$ cat config.mk
export PLATFORM = ihp-sg13g2
export DESIGN_NAME = piso_tx_arbiter
export DESIGN_NICKNAME = d
export VERILOG_FILES = /design/src/rtl/piso_ctrl_pkg.sv /design/src/rtl/piso_shifter.sv /design/src/rtl/piso_tx_arbiter.sv
export SDC_FILE = /design/constraint.sdc
export NUM_CORES = 1
export LEC_CHECK = 0
export ABC_CLOCK_PERIOD_IN_PS = 1000
export BUFFER_PORTS_ARGS = -buffer_cell sg13g2_buf_1
export CAP_MARGIN = 20
export CELL_PAD_IN_SITES_DETAIL_PLACEMENT = 0
export CELL_PAD_IN_SITES_GLOBAL_PLACEMENT = 1
export CORE_AREA = 18 18 81 84
export CTS_CLUSTER_DIAMETER = 60
export DETAILED_ROUTE_END_ITERATION = 16
export DIE_AREA = 0 0 99 102
export HOLD_SLACK_MARGIN = 0.06
export PLACE_DENSITY_LB_ADDON = 0.1
export SYNTH_ARGS = -nofsm -noshare
export SYNTH_HDL_FRONTEND = slang
export SYNTH_SLANG_ARGS = --single-unit
$ cat constraint.sdc
create_clock -name clk -period 1 [get_ports clk]
set_input_delay 0.05 -clock clk [delete_from_list [all_inputs] [get_ports clk]]
set_output_delay 0.05 -clock clk [all_outputs]
set_load 0.005 [all_outputs]
$ cat src/rtl/piso_ctrl_pkg.sv
// Shared types and constants for the PISO transmit arbiter.
// Build option: PISO_PARITY_EN adds an even-parity bit after each frame.
package piso_ctrl_pkg;

  localparam int unsigned DEF_WIDTH = 4;
  localparam int unsigned DEF_GAP   = 1;

  localparam logic REQ0 = 1'b0;
  localparam logic REQ1 = 1'b1;

`ifdef PISO_PARITY_EN
  typedef enum logic [1:0] {
    ST_IDLE   = 2'd0,
    ST_SHIFT  = 2'd1,
    ST_GAP    = 2'd2,
    ST_PARITY = 2'd3
  } state_e;
`else
  typedef enum logic [1:0] {
    ST_IDLE  = 2'd0,
    ST_SHIFT = 2'd1,
    ST_GAP   = 2'd2
  } state_e;
`endif

endpackage

$ cat src/rtl/piso_shifter.sv
// Parallel-in/serial-out shift register, MSB first, cleared on reset.
module piso_shifter
  import piso_ctrl_pkg::*;
#(
  parameter int unsigned WIDTH = DEF_WIDTH
) (
  input  logic             clk,
  input  logic             reset,
  input  logic             load,
  input  logic             shift,
  input  logic [WIDTH-1:0] din,
  output logic             msb
);

  logic [WIDTH-1:0] shreg_q;

  // Load has priority over shift; zeros fill from the LSB end.
  always_ff @(posedge clk or negedge reset) begin
    if (!reset) begin
      shreg_q <= '0;
    end else if (load) begin
      shreg_q <= din;
    end else if (shift) begin
      shreg_q <= shreg_q << 1;
    end else begin
      shreg_q <= shreg_q;
    end
  end

  assign msb = shreg_q[WIDTH-1];

endmodule

$ cat src/rtl/piso_tx_arbiter.sv
// Two-requester round-robin serial transmitter with idle gap between frames.
// Build option: PISO_PARITY_EN appends an even-parity bit to every frame.
module piso_tx_arbiter
  import piso_ctrl_pkg::*;
#(
  parameter int unsigned WIDTH = DEF_WIDTH,
  parameter int unsigned GAP   = DEF_GAP
) (
  input  logic             clk,
  input  logic             reset,
  input  logic             req0_valid,
  input  logic [WIDTH-1:0] req0_data,
  output logic             req0_ready,
  input  logic             req1_valid,
  input  logic [WIDTH-1:0] req1_data,
  output logic             req1_ready,
  output logic             sdo,
  output logic             frame,
  output logic             busy,
  output logic             grant_id
);

  localparam int unsigned BW       = $clog2(WIDTH + 1);
  localparam int unsigned GW       = (GAP > 1) ? $clog2(GAP) : 1;
  localparam int unsigned GAP_LAST = (GAP > 0) ? GAP - 1 : 0;

  state_e            state_q, state_d;
  logic [BW-1:0]     bitcnt_q, bitcnt_d;
  logic [GW-1:0]     gapcnt_q, gapcnt_d;
  logic              grant_q, grant_d;
  logic              last_q, last_d;
  logic              pick_s;
  logic              hs_s;
  logic              msb_s;
  logic [WIDTH-1:0]  word_s;
  state_e            post_frame_s;

`ifdef PISO_PARITY_EN
  logic parity_q;

  function automatic logic even_parity(input logic [WIDTH-1:0] w);
    return ^w;
  endfunction

  // Parity of the granted word is captured alongside the shifter load.
  always_ff @(posedge clk or negedge reset) begin
    if (!reset) begin
      parity_q <= 1'b0;
    end else if (hs_s) begin
      parity_q <= even_parity(word_s);
    end else begin
      parity_q <= parity_q;
    end
  end
`endif

  // Round-robin pick: on a tie, favour whoever was not served last.
  always_comb begin
    pick_s = REQ0;
    if (req0_valid && req1_valid) begin
      pick_s = ~last_q;
    end else if (req1_valid) begin
      pick_s = REQ1;
    end else begin
      pick_s = REQ0;
    end
  end

  assign req0_ready   = reset && (state_q == ST_IDLE) && (pick_s == REQ0) && req0_valid;
  assign req1_ready   = reset && (state_q == ST_IDLE) && (pick_s == REQ1) && req1_valid;
  assign hs_s         = req0_ready || req1_ready;
  assign word_s       = (pick_s == REQ1) ? req1_data : req0_data;
  assign post_frame_s = (GAP > 0) ? ST_GAP : ST_IDLE;

  piso_shifter #(.WIDTH(WIDTH)) u_shifter (
    .clk   (clk),
    .reset (reset),
    .load  (hs_s),
    .shift (state_q == ST_SHIFT),
    .din   (word_s),
    .msb   (msb_s)
  );

  // Next-state logic for the transmit sequence.
  always_comb begin
    state_d  = state_q;
    bitcnt_d = bitcnt_q;
    gapcnt_d = gapcnt_q;
    grant_d  = grant_q;
    last_d   = last_q;
    case (state_q)
      ST_IDLE: begin
        if (hs_s) begin
          state_d  = ST_SHIFT;
          bitcnt_d = '0;
          grant_d  = pick_s;
          last_d   = pick_s;
        end else begin
          state_d = ST_IDLE;
        end
      end
      ST_SHIFT: begin
        if (bitcnt_q == BW'(WIDTH - 1)) begin
`ifdef PISO_PARITY_EN
          state_d = ST_PARITY;
`else
          state_d = post_frame_s;
`endif
          gapcnt_d = '0;
        end else begin
          bitcnt_d = bitcnt_q + BW'(1);
        end
      end
`ifdef PISO_PARITY_EN
      ST_PARITY: begin
        state_d  = post_frame_s;
        gapcnt_d = '0;
      end
`endif
      ST_GAP: begin
        if (gapcnt_q == GW'(GAP_LAST)) begin
          state_d = ST_IDLE;
        end else begin
          gapcnt_d = gapcnt_q + GW'(1);
        end
      end
      default: begin
        state_d = ST_IDLE;
      end
    endcase
  end

  // Control state; reset aborts any frame in flight.
  always_ff @(posedge clk or negedge reset) begin
    if (!reset) begin
      state_q  <= ST_IDLE;
      bitcnt_q <= '0;
      gapcnt_q <= '0;
      grant_q  <= REQ0;
      last_q   <= REQ1;
    end else begin
      state_q  <= state_d;
      bitcnt_q <= bitcnt_d;
      gapcnt_q <= gapcnt_d;
      grant_q  <= grant_d;
      last_q   <= last_d;
    end
  end

  // Serial outputs; sdo is forced low outside a frame.
  always_comb begin
    frame = 1'b0;
    sdo   = 1'b0;
    case (state_q)
      ST_SHIFT: begin
        frame = 1'b1;
        sdo   = msb_s;
      end
`ifdef PISO_PARITY_EN
      ST_PARITY: begin
        frame = 1'b1;
        sdo   = parity_q;
      end
`endif
      default: begin
        frame = 1'b0;
        sdo   = 1'b0;
      end
    endcase
  end

  assign busy     = (state_q != ST_IDLE);
  assign grant_id = grant_q;

endmodule

==> results.sh <==
export IMPL_ctsResizeCount=0
export IMPL_setup_worst_path_end_class="primary output"
export IMPL_placement_cell_area_um2=1180
export IMPL_clock_pin_transition_on_the_worst_setup_and_hold_timing_paths_ns=0.07
export IMPL_critPathMaxFanout=4
export IMPL_tightest_slew_ns=0.239
export IMPL_placement_io_buffers=17
export IMPL_crit_path_max_incr_delay_ns=0.21
export IMPL_finalSetupViolCount=0
export IMPL_synth_avg_cell_area_um2=17.7
export IMPL_groute_layer_metal3_usage=0.0513
export IMPL_r2r_end="u_shifter.shreg_q[2]"
export IMPL_synthDominantAreaCellType="sg13g2_dfrbpq_1"
export IMPL_clkSinkCount=11
export IMPL_worst_r2r_path_depth=5
export IMPL_grt_setup_unrepaired="false"
export IMPL_finish_instance_area_um2=1210
export IMPL_outcome="completed"
export IMPL_taps_inserted=0
export IMPL_dp_cells=79
export IMPL_global_route_usage_total=0.0300
export IMPL_timing_final_crit_share=0.881
export IMPL_floorplan_rows=17
export IMPL_globalRoute_totalOverflow=0
export IMPL_ys_ff_latch=11
export IMPL_synth_distinct_cells=22
export IMPL_timing_critical_path_buf_inv=1
export IMPL_path_delay_family="simple AND/OR/NAND/NOR gates"
export IMPL_timing_clock_skew_ns=0.00470
export IMPL_routedWlPerCell_um=24.0
export IMPL_fill_cells=296
export IMPL_yosysSeqAreaShare=0.524
export IMPL_cts_htree_levels=1
export IMPL_timing_limited_maximum_frequency_mhz=1140
export IMPL_syn_inst=58
export IMPL_report_final_slew_viol_count=0
export IMPL_synth_net_count=70
export IMPL_maxSlewHeadroom=0.905
export IMPL_final_critical_path_required_period_ns=0.881
export IMPL_p_per_area_nw_per_um2=1320
export IMPL_cts_made_buffers=3
export IMPL_timing_rr_start="state_q[0]"
export IMPL_grt_start_max_net_pins=9
export IMPL_cts_hold_buffers_added=0
export IMPL_tritoncts="built"
export IMPL_number_of_global_route_vias_before_repair=545
export IMPL_final_cell_count_no_fill=83
export IMPL_finalNetCount=96
export IMPL_syn2layout_area_growth_pct=17.5
export IMPL_finalHoldViolCount=0
export IMPL_final_layout_size_suffix_gt1_frac=0.120
export IMPL_globalRoutemetal2Util=0.0705
export IMPL_worst_endpoint_arrival_ns=0.83
export IMPL_worst_supply_voltage_drop_on_vdd_v=0.00844
export IMPL_setup_reg_to_reg_worst_slack_ns=0.14
export IMPL_power_leakage_nw=175
export IMPL_most_frequent_standard_cell_in_the_layout_excluding_fill_and_tap_cells="sg13g2_buf_1"
export IMPL_dieHeight_um=102
export IMPL_place_congestion=0.493
export IMPL_pins_over_their_fanout_limit=0
export IMPL_drc_errors=0
export IMPL_dp_hpwl_mm=1.61
export IMPL_vias=478
export IMPL_clk_latency_ns=0.17
export IMPL_timing_critical_path_depth=4
export IMPL_cts_root_to_sink_buffers=2
export IMPL_worstSetupStartpoint="state_q[0]"
export IMPL_via_per_inst=5.76
export IMPL_worstSetupStartpointType="flip-flop"
export IMPL_syn_area_um2=1030
export IMPL_num_antenna_cells=0
export IMPL_timing_critical_path_required_ns=0.95
export IMPL_timing_critical_path_cells="nor2_2, nand3_1, a21oi_1, buf_1"
export IMPL_grt_most_used_layer="Metal2"
export IMPL_initial_antenna_violation_count=0
export IMPL_cts_post_setup_buffers_inserted=0
export IMPL_initialDrtViolationCount=17
export IMPL_grt_first_pass_wirelength_mm=3.30
export IMPL_most_common_layout_cells="sg13g2_buf_1 (21), sg13g2_dfrbpq_1 (11), sg13g2_o21ai_1 (9), sg13g2_a21oi_1 (5)"
export IMPL_fp_dieArea_um2=10100
export IMPL_synth_top_cells_by_area="sg13g2_dfrbpq_1 (52%), sg13g2_o21ai_1 (7.9%), sg13g2_mux2_1 (5.3%)"
export IMPL_die_w_um=99
export IMPL_totalNegativeSetupSlack_ns=0
export IMPL_design_portCount=18
export IMPL_count_of_antenna_violating_nets_left_after_detailed_routing=0
export IMPL_drt_total_wl_mm=2.00
export IMPL_timing_setup_critical_path_class="flip-flop to primary output"
export IMPL_netlist_area_leader_share=0.524
export IMPL_core_region_area_um2=4010
export IMPL_hold_path_class="primary input to flip-flop"
export IMPL_drv_cap=0
export IMPL_cts_root_buf="sg13g2_buf_2"
export IMPL_critPathCapture="req0_ready"
export IMPL_critical_path_slowest_cell="sg13g2_dfrbpq_1"
export IMPL_yosys_warnings=1
export IMPL_start_util=0.257
export IMPL_global_route_usage_metal4=0
export IMPL_firstDrtPassIters=4
-- registers in the layout, indices dropped and copies added, names as in the netlist --
register,count
bitcnt_q,3
grant_id,1
state_q,2
last_q,1
u_shifter.shreg_q,4
-- report_power, final --
group	total, mW	internal, mW	switching [mW]
registers	0.926	0.852	0.0742
logic	0.510	0.240	0.270
clock network	0.158	0.0631	0.0950
total	1.59	1.16	0.440
-- tightest hold or removal path: stages --
cell            delay (ns)
sg13g2_buf_1          0.05
sg13g2_a21oi_1        0.08
sg13g2_o21ai_1        0.05
-- layout make-up --
type | instances | area [µm²] | share of cell area
clock inverter | 1 | 5.44 | 0.00450
sequential | 11 | 539 | 0.446
timing repair buffer | 22 | 161 | 0.134
multi-input combinational | 42 | 448 | 0.371
inverter | 4 | 27.2 | 0.0225
clock buffer | 3 | 27.2 | 0.0225
-- per-stage QoR --
step | power, mW | hold WS [ns] | util | setup WS, ns
finish | 1.59 | 0.0917 | 0.301 | 0.119
global route | 1.71 | 0.0929 | 0.301 | 0.00140
CTS | 1.61 | 0.0923 | 0.301 | 0.0938
detailed placement | 1.46 | 0.279 | 0.293 | 0.152
global placement | 1.46 | 0.271 | 0.293 | 0.146
floorplan | 1.29 | 0.147 | - | 0.231
-- synth_stat cells --
cell / number
sg13g2_a21o_1: 1
sg13g2_a21oi_1: 5
sg13g2_a22oi_1: 2
sg13g2_and2_1: 3
sg13g2_and3_1: 2
sg13g2_and4_2: 1
sg13g2_buf_4: 1
sg13g2_dfrbpq_1: 11
sg13g2_inv_1: 3
sg13g2_inv_4: 1
sg13g2_mux2_1: 3
sg13g2_nand2_1: 3
sg13g2_nand2_2: 1
sg13g2_nand2b_2: 2
sg13g2_nand3_1: 4
sg13g2_nand3b_1: 1
sg13g2_nor2_2: 1
sg13g2_nor2b_1: 1
sg13g2_nor3_1: 1
sg13g2_o21ai_1: 9
sg13g2_or2_1: 1
sg13g2_xnor2_1: 1
-- cell families (layout without fill, tap and decap cells) --
logic type / count (synthesis) / count (layout) / synth area share
buffers and inverters: 5 / 30 / 0.0406
AND/OR/NAND/NOR: 21 / 21 / 0.212
flip-flops: 11 / 11 / 0.524
AO/OA/AOI/OAI: 17 / 17 / 0.157
multiplexers: 3 / 3 / 0.0529
XOR/XNOR: 1 / 1 / 0.0141
-- worst min path at each step --
stage | startpoint | slack [ns] | cells past startpoint | end
after detailed placement | req0_data[2] | 0.28 | 3 | u_shifter.shreg_q[2]
after global placement | req0_data[2] | 0.27 | 3 | u_shifter.shreg_q[2]
after global routing | req0_data[2] | 0.09 | 3 | u_shifter.shreg_q[2]
after floorplan | reset | 0.15 | 0 | bitcnt_q[0]
after CTS | req0_data[2] | 0.09 | 3 | u_shifter.shreg_q[2]
final | req0_data[3] | 0.09 | 3 | u_shifter.shreg_q[3]
-- layer usage --
layer	wire (µm)	vias to the layer above
Metal1	-	263
Metal2	1040	211
Metal3	951	4
Metal4	5	0
Metal5	0	-
Note: power is estimated with default switching activity, not from simulation.
